File: src/rtl/multiplier_buffered_if.sv
// Operand, memory-write, memory-read and status bundle of multiplier_buffered.
// The master side drives operands, block-read requests and external read data.
interface multiplier_buffered_if #(
   parameter int IN_W  = 16,
   parameter int DEPTH = 64
);
   localparam int AW = $clog2(DEPTH);
   localparam int PW = 2 * IN_W;

   logic            EN_mult;
   logic            mode_signed;
   logic [IN_W-1:0] mult_input0;
   logic [IN_W-1:0] mult_input1;
   logic            EN_blockRead;
   logic [PW-1:0]   readMem_val;

   logic            RDY_mult;
   logic            EN_writeMem;
   logic [AW-1:0]   writeMem_addr;
   logic [PW-1:0]   writeMem_val;
   logic            EN_readMem;
   logic [AW-1:0]   readMem_addr;
   logic            VALID_memVal;
   logic [PW-1:0]   memVal_data;
   logic [AW:0]     mem_count;
   logic            overflow;

   modport master (
      output EN_mult, mode_signed, mult_input0, mult_input1, EN_blockRead, readMem_val,
      input  RDY_mult, EN_writeMem, writeMem_addr, writeMem_val, EN_readMem,
      input  readMem_addr, VALID_memVal, memVal_data, mem_count, overflow
   );

   modport slave (
      input  EN_mult, mode_signed, mult_input0, mult_input1, EN_blockRead, readMem_val,
      output RDY_mult, EN_writeMem, writeMem_addr, writeMem_val, EN_readMem,
      output readMem_addr, VALID_memVal, memVal_data, mem_count, overflow
   );
endinterface

File: src/rtl/multiplier_buffered.sv
// Pipelined multiplier filling an external buffer, then block-reading it back; write lands PIPE
// cycles after accept, RDY_mult drops once buffered+in-flight products would reach DEPTH.
module multiplier_buffered #(
   parameter int IN_W  = 16,
   parameter int DEPTH = 64,
   parameter int PIPE  = 2
) (
   input  logic                clk,
   input  logic                rst,
   multiplier_buffered_if.slave bus
);
   localparam int AW = $clog2(DEPTH);
   localparam int PW = 2 * IN_W;
   localparam int CW = AW + 2;

   typedef enum logic [1:0] {IDLE_WRITE, DRAIN, FULL, READ} state_e;

   state_e        state_q, state_d;
   logic [PIPE-1:0] vld_q;
   logic [PW-1:0] dat_q [PIPE];
   logic [AW:0]   count_q, count_d;
   logic [AW-1:0] rd_addr_q, rd_addr_d;
   logic          rd_vld_q;
   logic          ovf_q;

   logic [CW-1:0] inflight;
   logic [CW-1:0] committed;
   logic          rdy;
   logic          accept;
   logic          wr;
   logic          last_read;
   logic [PW-1:0] a_ext, b_ext, prod;

   always_comb begin
      inflight = '0;
      for (int i = 0; i < PIPE; i++) begin
         inflight = inflight + CW'(vld_q[i]);
      end
      committed = CW'(count_q) + inflight;
      rdy       = !rst && (state_q == IDLE_WRITE) && (committed < CW'(DEPTH));
      accept    = bus.EN_mult && rdy;
      wr        = vld_q[PIPE-1];
      last_read = ({1'b0, rd_addr_q} == (count_q - (AW+1)'(1)));
   end

   // Extend both operands to the full product width so a single PW-bit multiply
   // yields the correct low PW bits for either signedness.
   always_comb begin
      a_ext = bus.mode_signed ? {{IN_W{bus.mult_input0[IN_W-1]}}, bus.mult_input0}
                              : {{IN_W{1'b0}}, bus.mult_input0};
      b_ext = bus.mode_signed ? {{IN_W{bus.mult_input1[IN_W-1]}}, bus.mult_input1}
                              : {{IN_W{1'b0}}, bus.mult_input1};
      prod  = a_ext * b_ext;
   end

   always_ff @(posedge clk) begin
      if (rst) begin
         vld_q <= '0;
      end else begin
         vld_q[0] <= accept;
         for (int i = 1; i < PIPE; i++) begin
            vld_q[i] <= vld_q[i-1];
         end
      end
   end

   always_ff @(posedge clk) begin
      if (accept) begin
         dat_q[0] <= prod;
      end
      for (int i = 1; i < PIPE; i++) begin
         dat_q[i] <= dat_q[i-1];
      end
   end

   always_ff @(posedge clk) begin
      if (rst) begin
         state_q <= IDLE_WRITE;
      end else begin
         state_q <= state_d;
      end
   end

   // A block-read accepted together with an operand still counts that product.
   always_comb begin
      state_d = state_q;
      case (state_q)
         IDLE_WRITE: begin
            if (bus.EN_blockRead && ((committed != '0) || accept)) begin
               state_d = DRAIN;
            end else if ((count_q == (AW+1)'(DEPTH)) && (inflight == '0)) begin
               state_d = FULL;
            end
         end
         DRAIN:   if (inflight == '0) state_d = READ;
         FULL:    if (bus.EN_blockRead) state_d = READ;
         READ:    if (last_read) state_d = IDLE_WRITE;
         default: state_d = IDLE_WRITE;
      endcase
   end

   always_comb begin
      count_d   = count_q;
      rd_addr_d = rd_addr_q;
      if (wr) begin
         count_d = count_q + (AW+1)'(1);
      end
      if (state_q == READ) begin
         if (last_read) begin
            count_d   = '0;
            rd_addr_d = '0;
         end else begin
            rd_addr_d = rd_addr_q + AW'(1);
         end
      end
   end

   always_ff @(posedge clk) begin
      if (rst) begin
         count_q   <= '0;
         rd_addr_q <= '0;
         rd_vld_q  <= 1'b0;
         ovf_q     <= 1'b0;
      end else begin
         count_q   <= count_d;
         rd_addr_q <= rd_addr_d;
         rd_vld_q  <= (state_q == READ);
         ovf_q     <= bus.EN_mult && !rdy;
      end
   end

   always_comb begin
      bus.RDY_mult      = rdy;
      bus.EN_writeMem   = wr;
      bus.writeMem_addr = count_q[AW-1:0];
      bus.writeMem_val  = wr ? dat_q[PIPE-1] : '0;
      bus.EN_readMem    = (state_q == READ);
      bus.readMem_addr  = rd_addr_q;
      bus.VALID_memVal  = rd_vld_q;
      bus.memVal_data   = bus.readMem_val;
      bus.mem_count     = count_q;
      bus.overflow      = ovf_q;
   end
endmodule

File: src/flat_wrapper.sv
// flat-port wrapper written by rule: the top's interface ports become plain ports
module multiplier_buffered_flat 
#(
   parameter int IN_W  = 16,
   parameter int DEPTH = 64,
   parameter int PIPE  = 2
)
  (clk, rst, bus_EN_mult, bus_mode_signed, bus_mult_input0, bus_mult_input1, bus_EN_blockRead, bus_readMem_val, bus_RDY_mult, bus_EN_writeMem, bus_writeMem_addr, bus_writeMem_val, bus_EN_readMem, bus_readMem_addr, bus_VALID_memVal, bus_memVal_data, bus_mem_count, bus_overflow);
  multiplier_buffered_if #(.IN_W(IN_W), .DEPTH(DEPTH)) bus_i ();
  input  logic clk;
  input  logic rst;
  input wire logic [$bits(bus_i.EN_mult)-1:0] bus_EN_mult;
  input wire logic [$bits(bus_i.mode_signed)-1:0] bus_mode_signed;
  input wire logic [$bits(bus_i.mult_input0)-1:0] bus_mult_input0;
  input wire logic [$bits(bus_i.mult_input1)-1:0] bus_mult_input1;
  input wire logic [$bits(bus_i.EN_blockRead)-1:0] bus_EN_blockRead;
  input wire logic [$bits(bus_i.readMem_val)-1:0] bus_readMem_val;
  output wire logic [$bits(bus_i.RDY_mult)-1:0] bus_RDY_mult;
  output wire logic [$bits(bus_i.EN_writeMem)-1:0] bus_EN_writeMem;
  output wire logic [$bits(bus_i.writeMem_addr)-1:0] bus_writeMem_addr;
  output wire logic [$bits(bus_i.writeMem_val)-1:0] bus_writeMem_val;
  output wire logic [$bits(bus_i.EN_readMem)-1:0] bus_EN_readMem;
  output wire logic [$bits(bus_i.readMem_addr)-1:0] bus_readMem_addr;
  output wire logic [$bits(bus_i.VALID_memVal)-1:0] bus_VALID_memVal;
  output wire logic [$bits(bus_i.memVal_data)-1:0] bus_memVal_data;
  output wire logic [$bits(bus_i.mem_count)-1:0] bus_mem_count;
  output wire logic [$bits(bus_i.overflow)-1:0] bus_overflow;
  assign bus_i.EN_mult = bus_EN_mult;
  assign bus_i.mode_signed = bus_mode_signed;
  assign bus_i.mult_input0 = bus_mult_input0;
  assign bus_i.mult_input1 = bus_mult_input1;
  assign bus_i.EN_blockRead = bus_EN_blockRead;
  assign bus_i.readMem_val = bus_readMem_val;
  assign bus_RDY_mult = bus_i.RDY_mult;
  assign bus_EN_writeMem = bus_i.EN_writeMem;
  assign bus_writeMem_addr = bus_i.writeMem_addr;
  assign bus_writeMem_val = bus_i.writeMem_val;
  assign bus_EN_readMem = bus_i.EN_readMem;
  assign bus_readMem_addr = bus_i.readMem_addr;
  assign bus_VALID_memVal = bus_i.VALID_memVal;
  assign bus_memVal_data = bus_i.memVal_data;
  assign bus_mem_count = bus_i.mem_count;
  assign bus_overflow = bus_i.overflow;
  multiplier_buffered #(.IN_W(IN_W), .DEPTH(DEPTH), .PIPE(PIPE)) u_core (.clk(clk), .rst(rst), .bus(bus_i));
endmodule
File: config.mk
export PLATFORM = ihp-sg13g2
export DESIGN_NAME = multiplier_buffered_flat
export DESIGN_NICKNAME = d
export VERILOG_FILES = /design/src/rtl/multiplier_buffered_if.sv /design/src/rtl/multiplier_buffered.sv /design/src/flat_wrapper.sv
export SDC_FILE = /design/constraint.sdc
export NUM_CORES = 1
export LEC_CHECK = 0
export CAP_MARGIN = 0
export CORE_MARGIN = 20
export CORE_UTILIZATION = 60
export CTS_BUF_LIST = sg13g2_buf_8
export DETAILED_ROUTE_END_ITERATION = 8
export DONT_BUFFER_PORTS = 1
export PLACE_DENSITY = 0.75
export SLEW_MARGIN = 20
export SYNTH_ARGS = -nofsm -noshare
export SYNTH_HDL_FRONTEND = slang
export SYNTH_SLANG_ARGS = --single-unit
File: constraint.sdc
create_clock -name clk -period 6.55 [get_ports clk]
set_input_delay 1.31 -clock clk [delete_from_list [all_inputs] [get_ports clk]]
set_output_delay 1.31 -clock clk [all_outputs]
set_load 0.02 [all_outputs]
==> results of run 1 <==
[power breakdown]
group          internal [mW]  switching (mW)
logic                   2.67            3.39
clock network          0.281           0.143
registers              0.953          0.0366
[layout make-up]
cell class                 count  area (sq um)
clock inverter                 3         16.33
sequential                    83          4066
tie                           83         602.4
timing repair buffer          49         355.6
multi-input combinational   2850         29820
inverter                      78         431.8
fill                        3666         25800
clock buffer                  25         589.7
[state kept, by name, summed over array words and instances, names as in the netlist]
register and count:
u_core.bus.VALID_memVal 1, u_core.bus.mem_count 7, u_core.bus.overflow 1, u_core.bus.readMem_addr 6, u_core.dat_q 64, u_core.state_q 2
u_core.vld_q 2
[through the flow]
stage	hold slack (ns)	worst slack, ns	instances
floorplan	0.1927	1.270	3440
global placement	0.1969	0.8385	3143
detailed placement	0.1968	0.6265	3143
CTS	0.2045	0.8766	3171
global route	0.2089	0.4426	3171
finish	0.2022	0.8968	3171
[cells in the final DEF (no fill, tap or decap), types with 22 or more instances in the layout]
| cell | instances |
|---|---|
| nand2_1 | 561 |
| mux2_1 | 29 |
| nand3_1 | 57 |
| inv_1 | 79 |
| a21o_1 | 60 |
| or2_1 | 60 |
| buf_1 | 49 |
| a221oi_1 | 29 |
| xor2_1 | 195 |
| nor2b_1 | 55 |
| nand2b_1 | 70 |
| dfrbpq_1 | 83 |
| buf_8 | 25 |
| nor3_1 | 36 |
| a22oi_1 | 63 |
| nor2_1 | 258 |
| a21oi_1 | 182 |
| and3_1 | 22 |
| tiehi | 83 |
| xnor2_1 | 567 |
| and2_1 | 117 |
| nand4_1 | 49 |
| o21ai_1 | 355 |
[per-layer routing]
| layer | up-vias | GRT usage (%) | wire length [um] |
|---|---|---|---|
| Metal3 | 707 | 19.72 | 36510 |
| Metal4 | 6 | 0.2980 | 3858 |
| Metal2 | 9066 | 25.60 | 34800 |
| Metal5 | - | 0 | 47 |
| Metal1 | 10482 | - | - |
[final timing paths]
check                                           from                       endpoint  cells after the start
setup / recovery                  bus_mult_input0[5]  u_core.dat_q[0][31]$_DFFE_PP_                     29
hold / removal          u_core.dat_q[0][2]$_DFFE_PP_    u_core.dat_q[0][34]$_DFF_P_                      0
setup reg to reg  u_core.bus.mem_count[4]$_SDFF_PP0_  u_core.dat_q[0][13]$_DFFE_PP_                      9
hold reg to reg         u_core.dat_q[0][2]$_DFFE_PP_    u_core.dat_q[0][34]$_DFF_P_                      0
[cell families after synthesis]
group	after synthesis	share of synthesized area, %
xor+xnor	762	29.11
simple gates	1358	29.78
other cells	1	0.01910
buf+inv	424	10.82
compound gates	701	18.19
flops	83	10.70
mux	29	1.385
[synth_stat cells]
| library cell | count | area, sq um |
|---|---|---|
| xor2_1 | 195 | 2830 |
| and3_2 | 1 | 12.70 |
| nor2b_1 | 55 | 499.0 |
| o21ai_1 | 355 | 3221 |
| mux2_1 | 29 | 526.2 |
| buf_16 | 2 | 90.72 |
| dfrbpq_1 | 83 | 4066 |
| a21o_1 | 60 | 762.0 |
| buf_8 | 40 | 943.5 |
| nor3_1 | 36 | 326.6 |
| and3_1 | 22 | 279.4 |
| xnor2_1 | 567 | 8230 |
| a22oi_1 | 63 | 683.5 |
| a21o_2 | 1 | 14.52 |
| or4_1 | 2 | 29.03 |
| a21oi_1 | 182 | 1651 |
| and2_1 | 117 | 1061 |
| nor2_1 | 258 | 1872 |
| inv_1 | 76 | 413.7 |
| buf_4 | 47 | 682.2 |
| nand3_1 | 57 | 517.1 |
| nor4_1 | 8 | 87.09 |
| buf_2 | 54 | 489.9 |
| nand2_2 | 9 | 97.98 |
| a221oi_1 | 29 | 420.9 |
| or3_1 | 14 | 177.8 |
| inv_2 | 1 | 7.258 |
| nand3b_1 | 17 | 215.9 |
| buf_1 | 203 | 1473 |
| nand4_1 | 49 | 533.4 |
| nand2_1 | 561 | 4072 |
| inv_4 | 1 | 10.89 |
| a21oi_2 | 11 | 159.7 |
| or2_1 | 60 | 544.3 |
| nor3_2 | 4 | 65.32 |
| nand2b_1 | 70 | 635.0 |
| tiehi | 1 | 7.258 |
| and4_1 | 14 | 203.2 |
| nor4_2 | 4 | 87.09 |
==> impl_metrics.yaml, run 1 <==
status:
  status: "finished clean"
global_route:
  grt_pass1_vias: 18931
  grt_max_degree: 65
  antenna_found_initial: 0
  grt.overflow.total: 0
  grt_pass1_wl_mm: 118.0
  track_usage_pct: 11.27
sta:
  finalCriticalPeriod_ns: 5.653
  finalSetupViolCount: 0
  relSlewSlack_pct: 76.99
  tightest_slew_ns: 0.5770
  finalCritPeriodShare_pct: 86.31
  drv_slew: 0
  rsz0062_at_grt: "no"
  hold_viol_final: 0
  skew_ns: 0.004487
  tns_ns: 0
  drv_fanout: 0
  fmax_mhz: 176.9
die:
  coreArea_sq_um: 61680
  rows: 65
  taps: 0
  dieArea_sq_um: 85070
  fp.dieH_um: 291.7
  fp.dieW_um: 291.7
  pin_count: 157
  start_util_pct: 61.61
drt:
  postRouteAntennaNets: 0
  first_iter_violations: 1097
  drt-total-wl_mm: 75.22
  post_drt_wl_per_cell_um: 23.72
  via_per_inst: 6.389
  via_count: 20261
  drcViolationCount: 0
  drt-pass1-iter-count: 5
power_and_ir_drop:
  power_mw: 7.478
  powerDensity_nw_per_um2: 208.4
  ir_drop_v: 0.02220
  leakage_nw: 1738
worst_setup_path:
  crit_path_end_kind: "flip-flop"
  cp.arrival_ns: 5.77
  cp_top_family: "compound AO/OA/AOI/OAI gates"
  cp_max_fo: 40
  critPathKind: "input pin to flip-flop"
  slowest_delay_ns: 0.36
  crit_buf_inv: 0
  cp_data_required_time_ns: 6.67
  cp_slowest_cell: "nor4_1"
  r2r_slack_ns: 4.41
  cp-start-kind: "input pin"
worst_hold_path:
  min_path_type: "flip-flop to flip-flop"
final_layout:
  antenna_cells: 0
  fin_nets: 3239
  syn_to_final_growth_pct: -5.586
  design_area_sq_um: 35880
  layout-drive-gt1-share_pct: 1.798
  post-route-util_pct: 58.17
logic_synthesis:
  yosysWarnings: 1
  ys_seq_elements: 83
  avgSynthCellArea_sq_um: 11.32
  syn_area_sq_um: 38000
  synth_seq_area_share_pct: 10.70
  synthCells: 3358
  synth_cell_type_count: 39
flow_run:
  maxCapViolations: 0
clock_tree:
  cts-root-buf: "buf_8"
  htree_levels: 4
  worstSkewPairLatency_ns: 0.24
  cts_buffers: 25
  path_clk_slew_ns: 0.03
  cts_tree: "done"
  cts_sinks: 83
  clockBufferDepth: 3
  cts_resized: 0
  cts_hold_repair.buffers: 0
  postCtsSetupBuffers: 0
placed_design:
  io_buffers: 0
  post-dp-hpwl_mm: 60.01
  globalplace.congestion: 0.5085
  dpl_cell_area_sq_um: 35270
Power figures use the tool's default switching activity.
==> inputs of run 2 (changes only) <==
- PLACE_DENSITY: 0.75 -> 0.82
==> run 2 against run 1 <==
Sequential power about the same; final area about the same; critical path depth up 1; clock skew up 0.0018 ns; flip-flop and latch count unchanged; clock-buffer cell count unchanged; critical path type unchanged.
==> impl_metrics.yaml, run 2 (synthesis gave the netlist of run 1 again) <==
global_route:
  grt_max_degree: 65
  track_usage_pct: 11.24
  grt_pass1_wl_mm: 118.5
  grt_pass1_vias: 18867
  antenna_found_initial: 0
  grt.overflow.total: 0
drt:
  drcViolationCount: 0
  via_count: 20495
  first_iter_violations: 1386
  via_per_inst: 6.469
  drt-pass1-iter-count: 5
  drt-total-wl_mm: 75.69
  postRouteAntennaNets: 0
  post_drt_wl_per_cell_um: 23.89
clock_tree:
  cts-root-buf: "buf_8"
  cts_resized: 0
  htree_levels: 4
  postCtsSetupBuffers: 0
  worstSkewPairLatency_ns: 0.24
  cts_tree: "done"
  cts_hold_repair.buffers: 0
  cts_buffers: 25
  cts_sinks: 83
  clockBufferDepth: 3
  path_clk_slew_ns: 0.03
final_layout:
  syn_to_final_growth_pct: -5.643
  instances_no_fill: 3168
  mostFrequentLayoutCell: "xnor2_1"
  antenna_cells: 0
  final_cell_mix: "567 x xnor2_1, 561 x nand2_1, 355 x o21ai_1, 258 x nor2_1, 195 x xor2_1"
  layout-drive-gt1-share_pct: 1.799
  regMostFlops: "u_core.dat_q"
  final.fill_count: 3595
  design_area_sq_um: 35860
  fin_nets: 3236
  largest_reg_flops: 64
sta:
  finalCritPeriodShare_pct: 85.26
  tns_ns: 0
  finalSetupViolCount: 0
  finalCriticalPeriod_ns: 5.584
  skew_ns: 0.006241
  drv_slew: 0
  drv_fanout: 0
  hold_viol_final: 0
  relSlewSlack_pct: 76.84
  tightest_slew_ns: 0.5807
  rsz0062_at_grt: "no"
  fmax_mhz: 179.1
power_and_ir_drop:
  switching_power_mw: 3.584
  seq_power_share_pct: 13.2
  leakage_nw: 1754
  pwr-share-clk_pct: 5.7
  combPwrFrac_pct: 81.1
  ir_drop_v: 0.02229
  netSwitchingFraction_pct: 47.86
  powerDensity_nw_per_um2: 208.8
  p_int_mw: 3.903
worst_setup_path:
  cp_max_fo: 44
  critPathKind: "input pin to flip-flop"
  crit_path_end_kind: "flip-flop"
  cp.arrival_ns: 5.70
  cp_top_family: "simple AND/OR/NAND/NOR gates"
  cp-start-kind: "input pin"
  slowest_delay_ns: 0.33
  crit_buf_inv: 1
  cp_slowest_cell: "nor4_1"
  crit_top_cell: "a21oi_2"
  cp_data_required_time_ns: 6.66
placed_design:
  globalplace.congestion: 0.5251
  post-dp-hpwl_mm: 60.90
  dp_cells: 3140
  io_buffers: 0
  dpl_cell_area_sq_um: 35250
flow_run:
  maxCapViolations: 0
die:
  pin_count: 157
  fp.dieH_um: 291.7
  coreArea_sq_um: 61680
  dieArea_sq_um: 85070
  start_util_pct: 61.61
  rows: 65
  fp.dieW_um: 291.7
  taps: 0
worst_hold_path:
  min_path_type: "flip-flop to flip-flop"
status:
  status: "finished clean"
run 2: path summary, 6_finish.rpt:
| path | startpoint | to | slack (ns) | depth (start not counted) |
|---|---|---|---|---|
| worst max-delay path | bus_mult_input0[1] | u_core.dat_q[0][31]$_DFFE_PP_ | 0.97 | 30 |
| worst min-delay path | u_core.dat_q[0][23]$_DFFE_PP_ | u_core.dat_q[0][55]$_DFF_P_ | 0.20 | 0 |
| worst max register to register | u_core.bus.mem_count[0]$_SDFF_PP0_ | u_core.dat_q[0][11]$_DFFE_PP_ | 4.28 | 10 |
| worst min register to register | u_core.dat_q[0][23]$_DFFE_PP_ | u_core.dat_q[0][55]$_DFF_P_ | 0.20 | 0 |
run 2: layout make-up:
type,instances,area (sq um),area share [%]
Clock inverter,3,16.33,0.04554
Clock buffer,25,589.7,1.644
Inverter,78,431.8,1.204
Tie cell,83,602.4,1.680
Multi-Input combinational cell,2850,29820,83.16
Timing Repair Buffer,46,333.9,0.9310
Sequential cell,83,4066,11.34
run 2: layer usage:
layer | GRT usage (%) | wire, um | up-vias
Metal1 | - | - | 10469
Metal2 | 26.31 | 35370 | 9155
Metal3 | 18.84 | 35420 | 858
Metal4 | 0.5910 | 4780 | 13
Metal5 | 0 | 123 | -
run 2: worst reg2reg max path, stage delays in order (launching register included):
cell and delay (ns):
dfrbpq_1 0.30, o21ai_1 0.14, nor3_1 0.06, nor4_1 0.48
nand2_1 0.23, buf_1 0.19, buf_1 0.15, buf_1 0.15
buf_1 0.15, buf_1 0.16, o21ai_1 0.12
run 2: per-stage QoR:
step,total power [mW],utilization (%),hold WS (ns),setup slack [ns]
3_5_place_dp,7.036,57.15,0.1971,0.7525
5_1_grt,8.220,58.14,0.2072,0.6210
3_3_place_gp,6.802,57.15,0.1961,0.8637
6_report,7.488,58.14,0.2021,0.9658
2_1_floorplan,6.372,-,0.1927,1.270
4_1_cts,7.474,58.14,0.2044,1.005
run 2: power groups by stage:
| stage | Combinational (mW) | Sequential (mW) | Clock, mW |
|---|---|---|---|
| finish | 6.07 | 0.991 | 0.426 |
| global route | 6.76 | 1.00 | 0.453 |
| CTS | 6.05 | 0.995 | 0.431 |
| detailed placement | 6.04 | 1.00 | 0 |
| global placement | 5.81 | 0.996 | 0 |
| floorplan | 5.39 | 0.981 | 0 |
==> inputs of run 3 (changes only) <==
- CORE_MARGIN: 20 -> default
- PLACE_DENSITY: 0.82 -> 0.84
- clock period: 6.55 -> 7.25 ns (I/O delays scaled with it)
==> run 3 against run 2 <==
Critical path type unchanged; critical path depth is 1 lower; via count is 3.9% lower; core utilization is 0.88 points lower; combinational power is 11% lower; non-clock buffer count stayed put; global-route usage is 0.20 points lower; clock-buffer cell count stayed put.
==> impl_metrics.yaml, run 3 (synthesis gave the netlist of run 1 again) <==
die:
  coreArea_sq_um: 62630
  pin_count: 157
  fp.dieW_um: 286.7
  fp.dieH_um: 286.7
  taps: 0
  rows: 66
  start_util_pct: 60.68
  dieArea_sq_um: 82180
sta:
  finalSetupViolCount: 0
  fmax_mhz: 175.8
  drv_fanout: 0
  skew_ns: 0.008215
  tightest_slew_ns: 0.5726
  drv_slew: 0
  hold_viol_final: 0
  finalCritPeriodShare_pct: 78.45
  finalCriticalPeriod_ns: 5.687
  fin_hold_ws_ns: 0.2035
  relSlewSlack_pct: 77.16
  rsz0062_at_grt: "no"
  tns_ns: 0
clock_tree:
  cts_tree: "done"
  path_clk_slew_ns: 0.02
  htree_levels: 4
  postCtsSetupBuffers: 0
  cts_resized: 0
  clockBufferDepth: 3
  worstSkewPairLatency_ns: 0.24
  cts_hold_repair.buffers: 0
  cts-root-buf: "buf_8"
  cts_buffers: 25
  cts_sinks: 83
power_and_ir_drop:
  power_mw: 6.664
  leakage_nw: 1783
  p_int_mw: 3.526
  powerDensity_nw_per_um2: 185.9
  seq_power_share_pct: 13.4
  pwr-share-clk_pct: 5.8
  netSwitchingFraction_pct: 47.07
  ir_drop_v: 0.01358
  switching_power_mw: 3.137
  combPwrFrac_pct: 80.7
worst_setup_path:
  crit_path_end_kind: "flip-flop"
  cp-start-kind: "input pin"
  cp.arrival_ns: 5.80
  cp_slowest_cell: "nor4_1"
  slowest_delay_ns: 0.35
  cp_max_fo: 49
  critPathKind: "input pin to flip-flop"
  cp_data_required_time_ns: 7.36
final_layout:
  largest_reg_flops: 64
  mostFrequentLayoutCell: "xnor2_1"
  fin_nets: 3236
  antenna_cells: 0
  regMostFlops: "u_core.dat_q"
  instances_no_fill: 3168
  design_area_sq_um: 35860
  syn_to_final_growth_pct: -5.643
  layout-drive-gt1-share_pct: 1.799
  final_cell_mix: "567 x xnor2_1, 561 x nand2_1, 355 x o21ai_1, 258 x nor2_1, 195 x xor2_1"
placed_design:
  globalplace.congestion: 0.4902
  dp_cells: 3140
  io_buffers: 0
  post-dp-hpwl_mm: 55.45
  dpl_cell_area_sq_um: 35250
status:
  status: "finished clean"
drt:
  first_iter_violations: 1300
  via_count: 19703
  drt-total-wl_mm: 70.41
  drcViolationCount: 0
  via_per_inst: 6.219
  drt-pass1-iter-count: 5
  postRouteAntennaNets: 0
  post_drt_wl_per_cell_um: 22.22
global_route:
  grt.overflow.total: 0
  track_usage_pct: 11.04
  grt_pass1_vias: 18784
  antenna_found_initial: 0
  grt_max_degree: 65
  grt_pass1_wl_mm: 112.8
worst_hold_path:
  min_path_type: "flip-flop to flip-flop"
flow_run:
  maxCapViolations: 0
==> run 3: through the flow <==
stage               utilization, %  worst slack, ns
floorplan                        -            1.830
detailed placement           56.29            1.331
finish                       57.25            1.563
global placement             56.29            1.451
global route                 57.25            1.181
CTS                          57.25            1.583
==> run 3: worst paths after layout <==
check                                           from                             to  slack, ns  depth (start not counted)
setup / recovery                  bus_mult_input1[4]  u_core.dat_q[0][31]$_DFFE_PP_       1.56                         29
hold / removal         u_core.dat_q[0][17]$_DFFE_PP_    u_core.dat_q[0][49]$_DFF_P_       0.20                          0
setup reg to reg  u_core.bus.mem_count[4]$_SDFF_PP0_   u_core.dat_q[0][8]$_DFFE_PP_       4.81                         11
hold reg to reg        u_core.dat_q[0][17]$_DFFE_PP_    u_core.dat_q[0][49]$_DFF_P_       0.20                          0
==> run 3: cell type report <==
| class | instances | area, sq um |
|---|---|---|
| Clock buffer | 25 | 589.7 |
| Clock inverter | 3 | 16.33 |
| Fill cell | 3809 | 26770 |
| Inverter | 78 | 431.8 |
| Multi-Input combinational cell | 2850 | 29820 |
| Sequential cell | 83 | 4066 |
| Tie cell | 83 | 602.4 |
| Timing Repair Buffer | 46 | 333.9 |
==> run 3: power by group through the flow <==
stage          registers [mW]  logic (mW)  clock network [mW]
2_1_floorplan           0.887        4.87                   0
3_5_place_dp            0.905        5.37                   0
3_3_place_gp            0.902        5.26                   0
4_1_cts                 0.899        5.37               0.394
6_report                0.895        5.38               0.388
5_1_grt                 0.909        6.00               0.415
==> run 3: critical path, delay by kind of cell <==
family | cells | cell delay [ns]
AND/OR/NAND/NOR | 7 | 1.27
multiplexers | 1 | 0.24
AO/OA/AOI/OAI | 15 | 1.65
XOR/XNOR | 6 | 1.17
==> run 3: metal layers <==
| metal | wire [um] | track usage, % | vias to the layer above |
|---|---|---|---|
| Metal5 | 35 | 0 | - |
| Metal2 | 31890 | 24.46 | 8705 |
| Metal4 | 3248 | 0.07833 | 2 |
| Metal3 | 35230 | 19.92 | 534 |
| Metal1 | - | - | 10462 |
